==> src/rtl/mem_pkg.sv <==
// Shared definitions for the MEM-stage read-modify-write controller:
// FSM state encoding, RISC-V load/store funct3 codes and access legality.
package mem_pkg;

  typedef enum logic [2:0] {
    ST_IDLE  = 3'd0,
    ST_READ  = 3'd1,
    ST_WAIT  = 3'd2,
    ST_WRITE = 3'd3,
    ST_RESP  = 3'd4
  } state_t;

  localparam logic [2:0] LB  = 3'b000;
  localparam logic [2:0] LH  = 3'b001;
  localparam logic [2:0] LW  = 3'b010;
  localparam logic [2:0] LBU = 3'b100;
  localparam logic [2:0] LHU = 3'b101;
  localparam logic [2:0] SB  = 3'b000;
  localparam logic [2:0] SH  = 3'b001;
  localparam logic [2:0] SW  = 3'b010;

  // Illegal funct3 or misaligned access; such requests never touch memory.
  function automatic logic access_err(input logic       store,
                                      input logic [2:0] func3,
                                      input logic [1:0] addr_lo);
    logic err;
    err = 1'b0;
    if (func3 == 3'b011 || func3 == 3'b110 || func3 == 3'b111) err = 1'b1;
    if (store && func3[2]) err = 1'b1;
    if (func3[1:0] == 2'b01 && addr_lo[0]) err = 1'b1;
    if (func3[1:0] == 2'b10 && addr_lo != 2'b00) err = 1'b1;
    return err;
  endfunction

endpackage

==> src/rtl/mem_rmw_ctrl_ld_st_type.sv <==
// Byte-lane unit: merges store data into a memory word and extracts/extends
// load data from a memory word, both steered by funct3 and addr[1:0].
module LD_ST_type
  import mem_pkg::*;
(
  input  logic [2:0]  func3_i,
  input  logic [1:0]  addr_lo_i,
  input  logic [31:0] st_data_i,
  input  logic [31:0] st_word_i,
  input  logic [31:0] ld_word_i,
  output logic [31:0] st_merged_o,
  output logic [31:0] ld_data_o
);

  logic [31:0] lane_mask;
  logic [31:0] lane_data;
  logic [7:0]  ld_byte;
  logic [15:0] ld_half;

  // Replicate store data across lanes and replace only the addressed lane(s).
  always_comb begin
    lane_mask = '0;
    lane_data = '0;
    case (func3_i[1:0])
      SB[1:0]: begin
        lane_data = {4{st_data_i[7:0]}};
        case (addr_lo_i)
          2'd0:    lane_mask = 32'h0000_00FF;
          2'd1:    lane_mask = 32'h0000_FF00;
          2'd2:    lane_mask = 32'h00FF_0000;
          default: lane_mask = 32'hFF00_0000;
        endcase
      end
      SH[1:0]: begin
        lane_data = {2{st_data_i[15:0]}};
        lane_mask = addr_lo_i[1] ? 32'hFFFF_0000 : 32'h0000_FFFF;
      end
      default: begin
        lane_data = st_data_i;
        lane_mask = '1;
      end
    endcase
    st_merged_o = (st_word_i & ~lane_mask) | (lane_data & lane_mask);
  end

  // Select the addressed byte/half of the loaded word and extend it.
  always_comb begin
    case (addr_lo_i)
      2'd0:    ld_byte = ld_word_i[7:0];
      2'd1:    ld_byte = ld_word_i[15:8];
      2'd2:    ld_byte = ld_word_i[23:16];
      default: ld_byte = ld_word_i[31:24];
    endcase
    ld_half = addr_lo_i[1] ? ld_word_i[31:16] : ld_word_i[15:0];
    case (func3_i)
      LB:      ld_data_o = {{24{ld_byte[7]}}, ld_byte};
      LH:      ld_data_o = {{16{ld_half[15]}}, ld_half};
      LW:      ld_data_o = ld_word_i;
      LBU:     ld_data_o = {24'h0, ld_byte};
      LHU:     ld_data_o = {16'h0, ld_half};
      default: ld_data_o = '0;
    endcase
  end

endmodule

==> src/rtl/mem_rmw_ctrl.sv <==
// MEM-stage load/store controller for a word-wide memory. Loads read one
// word, sub-word stores do read-modify-write, sw writes directly, and
// illegal/misaligned accesses answer with an error without touching memory.
module mem_rmw_ctrl
  import mem_pkg::*;
#(
  parameter int unsigned ADDR_W = 32
) (
  input  logic              clk,
  input  logic              rst_n,
  input  logic              req_valid,
  output logic              req_ready,
  input  logic              req_store,
  input  logic [2:0]        req_func3,
  input  logic [ADDR_W-1:0] req_addr,
  input  logic [31:0]       req_wdata,
  output logic              resp_valid,
  input  logic              resp_ready,
  output logic [31:0]       resp_rdata,
  output logic              resp_err,
  output logic [ADDR_W-1:0] mem_addr,
  output logic              mem_re,
  output logic              mem_we,
  output logic [31:0]       mem_wdata,
  input  logic [31:0]       mem_rdata
);

  state_t            state_q;
  logic              store_q;
  logic [2:0]        func3_q;
  logic [ADDR_W-1:0] addr_q;
  logic [31:0]       wdata_q;
  logic [31:0]       word_q;
  logic              mem_re_q;
  logic              mem_we_q;
  logic [ADDR_W-1:0] mem_addr_q;
  logic              resp_valid_q;
  logic              resp_err_q;
  logic [31:0]       resp_rdata_q;
  logic [31:0]       merged_w;
  logic [31:0]       ld_ext_w;

  LD_ST_type u_lane (
    .func3_i     (func3_q),
    .addr_lo_i   (addr_q[1:0]),
    .st_data_i   (wdata_q),
    .st_word_i   (word_q),
    .ld_word_i   (mem_rdata),
    .st_merged_o (merged_w),
    .ld_data_o   (ld_ext_w)
  );

  // Request/response sequencing with registered strobes, address and response.
  always_ff @(posedge clk or negedge rst_n) begin
    if (!rst_n) begin
      state_q      <= ST_IDLE;
      store_q      <= 1'b0;
      func3_q      <= '0;
      addr_q       <= '0;
      wdata_q      <= '0;
      word_q       <= '0;
      mem_re_q     <= 1'b0;
      mem_we_q     <= 1'b0;
      mem_addr_q   <= '0;
      resp_valid_q <= 1'b0;
      resp_err_q   <= 1'b0;
      resp_rdata_q <= '0;
    end else begin
      case (state_q)
        ST_IDLE: begin
          if (req_valid) begin
            store_q <= req_store;
            func3_q <= req_func3;
            addr_q  <= req_addr;
            wdata_q <= req_wdata;
            if (access_err(req_store, req_func3, req_addr[1:0])) begin
              state_q      <= ST_RESP;
              resp_valid_q <= 1'b1;
              resp_err_q   <= 1'b1;
              resp_rdata_q <= '0;
            end else if (req_store && req_func3 == SW) begin
              state_q    <= ST_WRITE;
              mem_we_q   <= 1'b1;
              mem_addr_q <= {req_addr[ADDR_W-1:2], 2'b00};
            end else begin
              state_q    <= ST_READ;
              mem_re_q   <= 1'b1;
              mem_addr_q <= {req_addr[ADDR_W-1:2], 2'b00};
            end
          end
        end
        ST_READ: begin
          state_q    <= ST_WAIT;
          mem_re_q   <= 1'b0;
          mem_addr_q <= '0;
        end
        ST_WAIT: begin
          word_q <= mem_rdata;
          if (store_q) begin
            state_q    <= ST_WRITE;
            mem_we_q   <= 1'b1;
            mem_addr_q <= {addr_q[ADDR_W-1:2], 2'b00};
          end else begin
            state_q      <= ST_RESP;
            resp_valid_q <= 1'b1;
            resp_err_q   <= 1'b0;
            resp_rdata_q <= ld_ext_w;
          end
        end
        ST_WRITE: begin
          state_q      <= ST_RESP;
          mem_we_q     <= 1'b0;
          mem_addr_q   <= '0;
          resp_valid_q <= 1'b1;
          resp_err_q   <= 1'b0;
          resp_rdata_q <= '0;
        end
        ST_RESP: begin
          if (resp_ready) begin
            state_q      <= ST_IDLE;
            resp_valid_q <= 1'b0;
            resp_err_q   <= 1'b0;
            resp_rdata_q <= '0;
          end
        end
        default: state_q <= ST_IDLE;
      endcase
    end
  end

  assign req_ready  = (state_q == ST_IDLE);
  assign mem_re     = mem_re_q;
  assign mem_we     = mem_we_q;
  assign mem_addr   = mem_addr_q;
  assign resp_valid = resp_valid_q;
  assign resp_err   = resp_err_q;
  assign resp_rdata = resp_rdata_q;
  // Merge is taken from the captured word during WRITE; gated by state so the
  // bus reads zero elsewhere and drops with reset together with mem_we.
  assign mem_wdata  = (state_q == ST_WRITE) ? merged_w : '0;

endmodule

==> config.mk <==
export PLATFORM = ihp-sg13g2
export DESIGN_NAME = mem_rmw_ctrl
export DESIGN_NICKNAME = d
export VERILOG_FILES = /design/src/rtl/mem_pkg.sv /design/src/rtl/mem_rmw_ctrl_ld_st_type.sv /design/src/rtl/mem_rmw_ctrl.sv
export SDC_FILE = /design/constraint.sdc
export NUM_CORES = 1
export LEC_CHECK = 0
export BUFFER_PORTS_ARGS = -buffer_cell sg13g2_buf_2
export CORE_MARGIN = 25
export CORE_UTILIZATION = 45
export DETAILED_ROUTE_END_ITERATION = 16
export MAX_ROUTING_LAYER = Metal4
export PLACE_DENSITY = 0.69
export REMOVE_ABC_BUFFERS = 1
export SLEW_MARGIN = 20
export SYNTH_ARGS = -nofsm -noshare
export SYNTH_HDL_FRONTEND = slang
export SYNTH_SLANG_ARGS = --single-unit
==> constraint.sdc <==
create_clock -name clk -period 1.7 [get_ports clk]
set_input_delay 0.34 -clock clk [delete_from_list [all_inputs] [get_ports clk]]
set_output_delay 0.34 -clock clk [all_outputs]
set_load 0.02 [all_outputs]
Word level (Yosys, flattened, before mapping)
Cells that the tools add are included.
W data, S select, Z words.
{ "op_classes": {"n_eq_ne": 25, "n_mux": 45, "bitwise_logic": 4, "reduce_logical": 22} }
{ "ops": {"columns": ["cell", "n"], "rows": [
  ["$mux W32", 9],
  ["$pmux W32 S3", 2],
  ["$pmux W32 S5", 1],
  ["$pmux W32 S2", 2],
  ["$pmux W32 S4", 1],
  ["$and A32 B32 Y32", 2],
  ["$not A32 Y32", 1],
  ["$or A32 B32 Y32", 1],
  ["$pmux W8 S3", 1],
  ["$mux W1", 18],
  ["$mux W16", 1],
  ["$eq A3 B2 Y1 const B", 5],
  ["$eq A3 B3 Y1 const B", 5],
  ["$pmux W3 S5", 1],
  ["$mux W3", 4],
  ["$ne A2 B2 Y1 const B", 6],
  ["$reduce_and A5 Y1", 2],
  ["$pmux W1 S4", 2],
  ["$reduce_and A4 Y1", 2],
  ["$eq A2 B1 Y1 const B", 3],
  ["$eq A3 B1 Y1 const B", 2],
  ["$logic_not A3 Y1", 2],
  ["$reduce_bool A3 Y1", 2],
  ["$eq A2 B2 Y1 const B", 2],
  ["11 further kinds", 19]
]} }
{ "word_totals": {"regBits": 171, "inputBits": 104, "elab_cells": 108} }

Longest topological paths before layout
Gate-level depths: netlist (run 1).
{ "depth": {"ltp_word": 12, "mapped_depth": 9, "ltp_nobuf": 5} }

Modules after synthesis
From an unflattened synthesis (run 1), not the netlist that was laid out.
{ "hier_totals": {"hier_cells": 778, "area_unflattened_um2": 16020.7} }
{ "by_module_without_submodules": {"columns": ["module", "instances", "cells_per_inst", "area_each_um2", "seq_area_each_um2"], "rows": [
  ["mem_rmw_ctrl", 1, 544, 13348.5, 8279.1],
  ["LD_ST_type", 1, 234, 2672.3, 0.0]
]} }

Worst setup path before layout (run 1)
Ideal clock, no wire load.
{ "synth_path": {"path_type": "reg2out", "start": "register addr_q[1]", "end": "output port mem_wdata[10]", "arrival_time_ns": 0.969, "required_ns": 1.360, "path_slack_ns": 0.391, "path_stages_with_launch": 7, "path_buffers": 3, "cell_sequence": "dfrbpq_1 -> buf_2 -> buf_2 -> o21ai_1 -> buf_1 -> nor2_1 -> nor3_1"} }
{ "synth_between": {"elab_chain_len": 7} }
{ "synth_rtl": {"columns": ["element", "line_no", "source"], "rows": [
  ["start, declared", "mem_rmw_ctrl.sv:31", "logic [ADDR_W-1:0] addr_q;"],
  ["start signal, assigned", "mem_rmw_ctrl.sv:74", "addr_q <= req_addr;"],
  ["$eq A2 B2 Y1, or another cell as far along", "mem_rmw_ctrl_ld_st_type.sv:27", "case (addr_lo_i)"],
  ["$pmux W32 S3", "mem_rmw_ctrl_ld_st_type.sv:27", null],
  ["$pmux W32 S2 (*)", "mem_rmw_ctrl_ld_st_type.sv:24", "case (func3_i[1:0])"],
  ["$not A32 Y32", "mem_rmw_ctrl_ld_st_type.sv:43", "st_merged_o = (st_word_i & ~lane_mask) | (lane_data & lane_mask);"],
  ["$and A32 B32 Y32", "mem_rmw_ctrl_ld_st_type.sv:43", null],
  ["$or A32 B32 Y32 (*)", "mem_rmw_ctrl_ld_st_type.sv:43", null],
  ["$mux W32 (*)", "mem_rmw_ctrl.sv:140", "assign mem_wdata = (state_q == ST_WRITE) ? merged_w : '0;"],
  ["end, declared", "mem_rmw_ctrl.sv:24", "output logic [31:0] mem_wdata,"]
]} }
Mark *: on every way between the ends. The rest lies on a longest branch, timed or not.

Final worst setup path (run 1)
{ "layout_path": {"start": "register func3_q[0]", "end": "output port mem_wdata[4]"} }
{ "layout_between": {"elab_chain_len": 6} }
{ "layout_rtl": {"columns": ["element", "line_no", "source"], "rows": [
  ["start, declared", "mem_rmw_ctrl.sv:30", "logic [2:0] func3_q;"],
  ["start signal, assigned", "mem_rmw_ctrl.sv:73", "func3_q <= req_func3;"],
  ["$eq A2 B1 Y1 or $logic_not A2 Y1 (tied branches)", "mem_rmw_ctrl_ld_st_type.sv:24", null],
  ["$pmux W32 S2 (*)", "mem_rmw_ctrl_ld_st_type.sv:24", null],
  ["$not A32 Y32", "mem_rmw_ctrl_ld_st_type.sv:43", null],
  ["$and A32 B32 Y32", "mem_rmw_ctrl_ld_st_type.sv:43", null],
  ["$or A32 B32 Y32 (*)", "mem_rmw_ctrl_ld_st_type.sv:43", null],
  ["$mux W32 (*)", "mem_rmw_ctrl.sv:140", null]
]} }
Marked as above.

==> results of run 1 <==
-- metal layers --
layer	track usage	wire, um	vias up
Metal5	-	0	-
Metal2	0.213	19000	3264
Metal1	-	-	3512
Metal3	0.153	17800	137
Metal4	0.00256	915	0
-- power by group through the flow --
stage	clock network (mW)	registers, mW	logic [mW]
after floorplan	0	8.55	3.31
after global placement	0	8.49	5.22
after detailed placement	0	8.49	5.28
after CTS	4.14	8.47	5.45
after global routing	4.32	8.62	6.23
final	4.12	8.47	5.74
-- worst max path at each step --
stage                         end  depth (start not counted)
floorplan               addr_q[0]                          4
global placement     mem_addr[19]                          7
detailed placement   mem_addr[11]                          7
CTS                 mem_wdata[30]                          8
global route         mem_wdata[1]                          7
finish               mem_wdata[4]                          7
-- final cells by class --
type                       count  area [um^2]  share of cell area
clock buffer                  49         1500              0.0786
clock inverter                 9         49.0             0.00256
inverter                       7         45.4             0.00237
multi-input combinational    526         6130               0.320
sequential                   169         8290               0.433
tie                            2         14.5            0.000759
timing repair buffer         347         3100               0.162
-- state kept, by name, indices dropped and copies added, names as in the netlist, 3 cells and up --
register	flops
func3_q	3
wdata_q	32
addr_q	32
resp_rdata	32
state_q	3
word_q	32
mem_addr	30
-- cells in the mapped netlist --
cell type and number:
nor2b_2 1, nor2_1 76, a21oi_1 69, buf_1 23, a21oi_2 2, buf_2 24, or2_1 5, dfrbpq_1 169
a22oi_1 47, nand3b_1 2, nor3_1 8, inv_2 1, nand2_2 1, o21ai_1 22, or3_1 1, a21o_1 54
nor4_1 1, buf_8 6, a221oi_1 2, and2_1 18, nor3_2 1, and3_1 1, nor2b_1 10, mux2_1 126
inv_1 6, nand2b_1 1, nand3_1 5, nand2_1 71, buf_4 11, tielo 1, or4_1 2
-- cell families after synthesis --
family                 Yosys count  synth area share
DFF                            169             0.552
muxes                          126             0.152
other                            1          0.000484
AOI/OAI and AO/OA              196             0.139
buffers and inverters           71            0.0484
and+or+nand+nor                204             0.108
-- timing repair --
| action | in CTS | in global routing |
|---|---|---|
| endpoints found under the hold margin | 0 | 0 |
| setup buffers | 8 | 13 |
| endpoints found under the setup margin | 32 | 32 |
| pin swaps | 5 | 8 |
| gates resized for setup | 25 | 41 |
-- per-stage QoR --
step / std cells / hold slack (ns)
after CTS: 1096 / 0.143
after floorplan: 704 / 0.298
after global routing: 1109 / 0.134
after global placement: 1030 / 0.274
final: 1109 / 0.160
after detailed placement: 1030 / 0.277
==> results.py, run 1 <==
metrics = {
    "final_layout": {
        "final_nets": 1206,
        "syn_to_final_growth_pct": 27.5,
        "design_area_mm2": 0.0191,
        "drive_gt1_frac": 0.290,
        "fill_cells": 1688,
        "layout_common_cells": "buf_2 (221), dfrbpq_1 (164), mux2_1 (126), buf_1 (112), nor2_1 (72)",
        "final_common_cell": "buf_2",
        "finish.utilization": 0.592,
        "antenna_cells": 0,
    },
    "yosys": {
        "yosysWarnings": 1,
        "syn-cell-area_mm2": 0.0150,
        "ys_seq_area_frac": 0.552,
        "avgSynthCellArea_um2": 19.6,
        "synthTopCellsByArea": "dfrbpq_1 (55%), mux2_1 (15%), a21o_1 (4.6%)",
        "synth_top_cell_area_share": 0.552,
        "synth_cells": 767,
        "ys_seq_elements": 169,
        "ys_types": 31,
        "yosysTopAreaCell": "dfrbpq_1",
    },
    "global_route": {
        "grt_pass1_vias": 7267,
        "grtUsageTotal": 0.126,
        "grt_pass1_wl_um": 55600,
        "overflow": 0,
        "antenna_found_initial": 0,
        "grt_max_degree": 17,
    },
    "sta": {
        "finalHoldViolCount": 0,
        "fin_skew_ns": 0.00884,
        "drv_fanout": 1,
        "finalSetupTns_ns": 0,
        "fin_crit_sh": 0.987,
        "finalWorstSetupSlack_ns": 0.0226,
        "grt_setup_unrepaired": "yes",
        "slew_headroom": 0.830,
        "period_needed_ns": 1.68,
        "tightest_slew_ns": 0.427,
        "setup_viol_count_final": 0,
        "drv_slew": 0,
        "clock.fmax_mhz": 596,
    },
    "power": {
        "p_sw_mw": 4.98,
        "seq_power_share": 0.462,
        "power.density_mw_per_mm2": 958,
        "finalPower_mw": 18.3,
        "p_sw_frac": 0.272,
        "power.leakage_nw": 964,
        "irDropWorstVdd_v": 0.0119,
        "clockPowerShare": 0.225,
        "p_int_mw": 13.3,
        "p_comb_frac": 0.313,
    },
    "critical_path": {
        "rr_worst_depth": 8,
        "reg2reg_slack_ns": 0.20,
        "regToRegEndpoint": "mem_addr[24]",
        "cp-end-kind": "output pin",
        "critPathLaunchType": "flop",
        "cp.required_ns": 1.36,
        "critPathKind": "flop to output pin",
        "cp_max_fo": 7,
        "cp.arrival_ns": 1.34,
        "crit_buf_inv": 2,
        "worstSetupStartpoint": "func3_q[0]",
        "cpMostUsedCell": "buf_2",
        "critPathMaxStageDelay_ns": 0.21,
        "crit_chain": "nand2b_2 > and2_1 > nor2_2 > buf_2 > nand2_1 > a21oi_1 > buf_2",
        "critPathTopFamily": "simple AND/OR/NAND/NOR gates",
        "cpMaxStageDelayCell": "dfrbpq_2",
        "worstReg2RegStart": "state_q[1]",
    },
    "drt": {
        "num_vias": 6913,
        "wl_per_cell_um": 34.1,
        "drt_iter0_drc": 337,
        "drtPass1Iterations": 5,
        "wirelength_um": 37800,
        "viasPerCell": 6.23,
        "drc": 0,
        "ant_nets": 0,
    },
    "clock_network": {
        "insertion_delay_ns": 0.37,
        "cts_hold_buf": 0,
        "cts_tree": "done",
        "cts_buffer_depth": 3,
        "clk_pin_slew_ns": 0.03,
        "cts_made_buffers": 49,
        "clockRootBuffer": "buf_8",
        "cts.sinks": 169,
        "htreeDepth": 5,
    },
    "placed_design": {
        "port_buffers": 202,
        "place_area_mm2": 0.0171,
        "dp_hpwl_um": 30000,
        "place_congestion": 0.742,
        "place_ws_ns": 0.155,
    },
    "hold_path": {
        "min_from": "req_wdata[23]",
        "hold_depth": 2,
        "hold_end": "wdata_q[23]",
        "hold_class": "primary input to flop",
    },
    "die": {
        "chipWidth_um": 233,
        "well_tap_count": 0,
        "die_area_mm2": 0.0541,
        "die_h_um": 233,
        "rows": 47,
        "pin_count": 205,
        "fp.coreArea_mm2": 0.0323,
        "initial_core_util": 0.464,
    },
    "outcome": {
        "status": "finished, violations left",
        "violations": "max-fanout violations",
    },
    "run": {
        "maxCapViolCount": 0,
    },
}
No activity file was read; power rests on OpenSTA's default activity.
==> run 2, diff against run 1 <==
- REMOVE_ABC_BUFFERS: 1 -> unset
==> results.py, run 2 (synthesized netlist as in run 1, its figures left out) <==
metrics = {
    "outcome": {
        "status": "finished, violations left",
        "violations": "max-fanout violations",
    },
    "clock_network": {
        "htreeDepth": 5,
        "cts_made_buffers": 49,
        "clk_pin_slew_ns": 0.03,
        "cts_tree": "done",
        "cts_hold_buf": 0,
        "insertion_delay_ns": 0.38,
        "cts.sinks": 169,
        "cts_buffer_depth": 3,
        "clockRootBuffer": "buf_8",
    },
    "placed_design": {
        "place_ws_ns": 0.200,
        "place_area_mm2": 0.0171,
        "dp_cells": 1020,
        "place_congestion": 0.721,
        "port_buffers": 202,
        "dp_hpwl_um": 29500,
    },
    "sta": {
        "fin_worst_hold_slack_ns": 0.145,
        "slew_headroom": 0.834,
        "fin_skew_ns": 0.0176,
        "period_needed_ns": 1.70,
        "setup_viol_count_final": 0,
        "finalSetupTns_ns": 0,
        "finalHoldViolCount": 0,
        "fin_crit_sh": 0.999,
        "drv_fanout": 1,
        "tightest_slew_ns": 0.417,
        "drv_slew": 0,
        "clock.fmax_mhz": 589,
        "finalWorstSetupSlack_ns": 0.00185,
        "grt_setup_unrepaired": "yes",
    },
    "global_route": {
        "grtUsageTotal": 0.123,
        "grt_pass1_wl_um": 54100,
        "overflow": 0,
        "grt_max_degree": 17,
        "grt_pass1_vias": 7316,
        "antenna_found_initial": 0,
    },
    "critical_path": {
        "critPathLaunchType": "flop",
        "reg2reg_slack_ns": 0.09,
        "crit_buf_inv": 2,
        "cp.arrival_ns": 1.36,
        "crit_chain": "nand2b_2 > and2_1 > nor2_2 > buf_8 > nand2_1 > a21oi_1 > buf_2",
        "cp.required_ns": 1.36,
        "cpMaxStageDelayCell": "dfrbpq_2",
        "critPathMaxStageDelay_ns": 0.22,
        "cp_max_fo": 8,
        "critPathKind": "flop to output pin",
        "cp-end-kind": "output pin",
        "critPathTopFamily": "simple AND/OR/NAND/NOR gates",
    },
    "run": {
        "maxCapViolCount": 0,
    },
    "die": {
        "well_tap_count": 0,
        "pin_count": 205,
        "die_h_um": 233,
        "fp.coreArea_mm2": 0.0323,
        "chipWidth_um": 233,
        "die_area_mm2": 0.0541,
        "initial_core_util": 0.464,
        "rows": 47,
    },
    "final_layout": {
        "finish.utilization": 0.608,
        "final_nets": 1205,
        "drive_gt1_frac": 0.341,
        "fill_cells": 1608,
        "design_area_mm2": 0.0197,
        "final_common_cell": "buf_2",
        "layout_common_cells": "buf_2 (207), dfrbpq_1 (165), mux2_1 (126), buf_1 (97), buf_8 (62)",
        "layout.cells.non_filler": 1108,
        "antenna_cells": 0,
        "syn_to_final_growth_pct": 31.1,
    },
    "power": {
        "finalPower_mw": 18.7,
        "power.density_mw_per_mm2": 952,
        "irDropWorstVdd_v": 0.0216,
        "power.leakage_nw": 955,
    },
    "drt": {
        "drtPass1Iterations": 5,
        "ant_nets": 0,
        "viasPerCell": 6.16,
        "wirelength_um": 37500,
        "drc": 0,
        "drt_iter0_drc": 358,
        "wl_per_cell_um": 33.9,
        "num_vias": 6830,
    },
    "hold_path": {
        "hold_class": "primary input to flop",
    },
}
-- run 2: cell count changes in the layout (fill, tap and decap cells not counted), moves of 8 or more --
cell	change
buf_4	+8
buf_1	-15
nor2_2	+16
nand2_2	+14
buf_2	-14
buf_8	+20
a21oi_1	-14
nor2_1	-16
a21oi_2	+14
nand2_1	-14
-- run 2: cell type report --
| cell class | count | area [um^2] | share of cell area |
|---|---|---|---|
| multi-input cells | 526 | 6320 | 0.321 |
| inverters | 7 | 39.9 | 0.00203 |
| clock inverters | 9 | 49.0 | 0.00249 |
| clock buffers | 49 | 1500 | 0.0765 |
| tie cells | 2 | 14.5 | 0.000738 |
| flip-flops and latches | 169 | 8290 | 0.421 |
| repair buffers | 346 | 3450 | 0.176 |
-- run 2: worst paths after layout --
kind,startpoint,endpoint,depth (start not counted)
max reg2reg,func3_q[0],resp_rdata[20],13
min reg2reg,resp_rdata[1],resp_rdata[1],2
min in group asynchronous,rst_n,mem_addr[2],1
min,req_wdata[8],wdata_q[8],2
max,func3_q[0],mem_wdata[5],7
max in group asynchronous,rst_n,mem_addr[30],3
-- run 2: timing repair --
item                       CTS  global route
pin swaps                    1            30
gates resized for setup     26           109
setup endpoints to repair   32            32
setup buffers                5            25
-- run 2: layer usage --
layer	up-vias	routed length [um]	track usage
Metal5	-	0	-
Metal4	0	793	0.00240
Metal2	3208	19200	0.206
Metal3	129	17600	0.152
Metal1	3493	-	-
-- run 2: report_power, final --
group | total (mW) | internal [mW] | switching [mW]
Clock | 4.13 | 2.81 | 1.33
Sequential | 8.47 | 7.73 | 0.742
Combinational | 6.11 | 3.02 | 3.10
Total | 18.7 | 13.6 | 5.16
==> run 3, diff against run 2 <==
- CORE_MARGIN: 25 -> 30
- SYNTH_HIERARCHICAL: unset -> 1
==> results.py, run 3 <==
metrics = {
    "clock_network": {
        "cts_made_buffers": 49,
        "clockRootBuffer": "buf_8",
        "cts.sinks": 169,
        "cts_tree": "done",
        "clk_pin_slew_ns": 0.03,
        "insertion_delay_ns": 0.37,
        "htreeDepth": 5,
        "cts_buffer_depth": 3,
    },
    "sta": {
        "fin_crit_sh": 0.995,
        "fin_worst_hold_slack_ns": 0.161,
        "finalHoldViolCount": 0,
        "fin_skew_ns": 0.00657,
        "grt_setup_unrepaired": "yes",
        "setup_viol_count_final": 0,
        "tightest_slew_ns": 0.305,
        "finalWorstSetupSlack_ns": 0.00928,
        "finalSetupTns_ns": 0,
        "period_needed_ns": 1.69,
        "drv_fanout": 1,
        "clock.fmax_mhz": 591,
        "slew_headroom": 0.878,
        "drv_slew": 0,
    },
    "die": {
        "rows": 49,
        "initial_core_util": 0.460,
        "chipWidth_um": 249,
        "die_area_mm2": 0.0618,
        "pin_count": 205,
        "die_h_um": 249,
        "fp.coreArea_mm2": 0.0349,
        "well_tap_count": 0,
    },
    "yosys": {
        "ys.flop_type": "dfrbpq_1",
        "yosys-top-cells-count": "mux2_1 (174), dfrbpq_1 (169), and2_1 (107)",
        "yosys.cell_count.top_type": "mux2_1",
        "synthTopCellsByArea": "dfrbpq_1 (52%), mux2_1 (20%), and2_1 (6.1%)",
        "synth_cells": 778,
        "ys_types": 34,
        "synth_top_cell_area_share": 0.517,
        "ys_seq_elements": 169,
        "syn-cell-area_mm2": 0.0160,
        "avgSynthCellArea_um2": 20.6,
        "ys_seq_area_frac": 0.517,
        "yosysTopAreaCell": "dfrbpq_1",
        "yosysWarnings": 4,
    },
    "critical_path": {
        "cp_max_fo": 8,
        "crit_chain": "buf_4 > buf_1 > a21oi_1 > o21ai_1 > mux2_1 > and2_1 > buf_2",
        "crit_buf_inv": 3,
        "critPathLaunchType": "flop",
        "cp-end-kind": "output pin",
        "cp.required_ns": 1.36,
        "cp.arrival_ns": 1.35,
        "cpMaxStageDelayCell": "dfrbpq_2",
        "critPathMaxStageDelay_ns": 0.21,
        "critPathKind": "flop to output pin",
        "critPathTopFamily": "buffers and inverters",
    },
    "global_route": {
        "antenna_found_initial": 0,
        "grt_max_degree": 17,
        "grt_pass1_wl_um": 55100,
        "grt_pass1_vias": 7376,
        "overflow": 0,
        "grtUsageTotal": 0.111,
    },
    "placed_design": {
        "dp_cells": 1040,
        "dp_hpwl_um": 31200,
        "place_congestion": 0.728,
        "port_buffers": 202,
        "place_ws_ns": 0.133,
    },
    "hold_path": {
        "hold_class": "primary input to flop",
    },
    "outcome": {
        "violations": "max-fanout violations",
        "status": "finished, violations left",
    },
    "power": {
        "irDropWorstVdd_v": 0.0112,
        "power.density_mw_per_mm2": 915,
        "power.leakage_nw": 1090,
        "finalPower_mw": 18.4,
    },
    "drt": {
        "drtPass1Iterations": 4,
        "wl_per_cell_um": 34.7,
        "num_vias": 6743,
        "viasPerCell": 6.06,
        "drt_iter0_drc": 284,
        "ant_nets": 0,
        "wl_metal2_um": 19200,
        "drc": 0,
        "metal4_length_um": 966,
        "wirelength_um": 38600,
        "wl_metal3_um": 18400,
    },
    "final_layout": {
        "final_nets": 1210,
        "layout_common_cells": "buf_2 (212), mux2_1 (174), dfrbpq_1 (162), and2_1 (98), buf_1 (87)",
        "layout.cells.non_filler": 1113,
        "antenna_cells": 0,
        "syn_to_final_growth_pct": 25.5,
        "drive_gt1_frac": 0.312,
        "final_common_cell": "buf_2",
    },
    "run": {
        "maxCapViolCount": 0,
    },
}
==> run 3: final cells by class <==
cell class                      instances  area [um^2]
Multi-Input combinational cell        537         6840
Inverter                               11         67.1
Sequential cell                       169         8290
Fill cell                            1805        14700
Tie cell                                2         14.5
Timing Repair Buffer                  336         3340
Clock buffer                           49         1500
Clock inverter                          9         49.0
==> run 3: timing repair <==
| item | CTS | global route |
|---|---|---|
| pin swaps | 3 | 9 |
| setup buffers | 5 | 11 |
| hold buffers | 0 | 0 |
| setup endpoints to repair | 33 | 33 |
| gates resized for setup | 28 | 47 |
==> run 3: through the flow <==
step	util	cell area, um^2
global route	0.577	20100
detailed placement	0.517	18000
CTS	0.566	19700
finish	0.577	20100
global placement	0.517	18000
floorplan	-	16000
==> run 3: cells by family (layout without fill, tap and decap cells) <==
logic type	after synthesis	after routing	share of synthesized area
AND/OR/NAND/NOR	208	208	0.116
AO/OA/AOI/OAI	154	154	0.110
multiplexers	175	175	0.198
buffers and inverters	71	405	0.0587
flip-flops	169	169	0.517
other	1	2	0.000453
==> run 3: metal layers <==
metal / part of all wire / vias to the layer above / GRT usage
Metal4: 0.025 / 0 / 0
Metal3: 0.48 / 108 / 0.138
Metal2: 0.50 / 3139 / 0.186
Metal5: 0 / - / -
Metal1: - / 3496 / -
==> run 3: final timing paths <==
kind / end / slack (ns) / from / cells after the start
setup / recovery: mem_wdata[30] / 0.009 / func3_q[0] / 7
hold / removal: wdata_q[10] / 0.16 / req_wdata[10] / 2
setup reg to reg: resp_rdata[17] / 0.22 / addr_q[0] / 8
hold reg to reg: resp_rdata[2] / 0.30 / resp_rdata[2] / 1
max in group asynchronous: resp_rdata[9] / 0.89 / rst_n / 3
min in group asynchronous: addr_q[29] / 0.35 / rst_n / 2
==> run 3: report_power, final <==
part | internal, mW | switching [mW] | total (mW)
registers | 7.65 | 0.801 | 8.45
clock network | 2.81 | 1.31 | 4.12
logic | 3.20 | 2.63 | 5.83
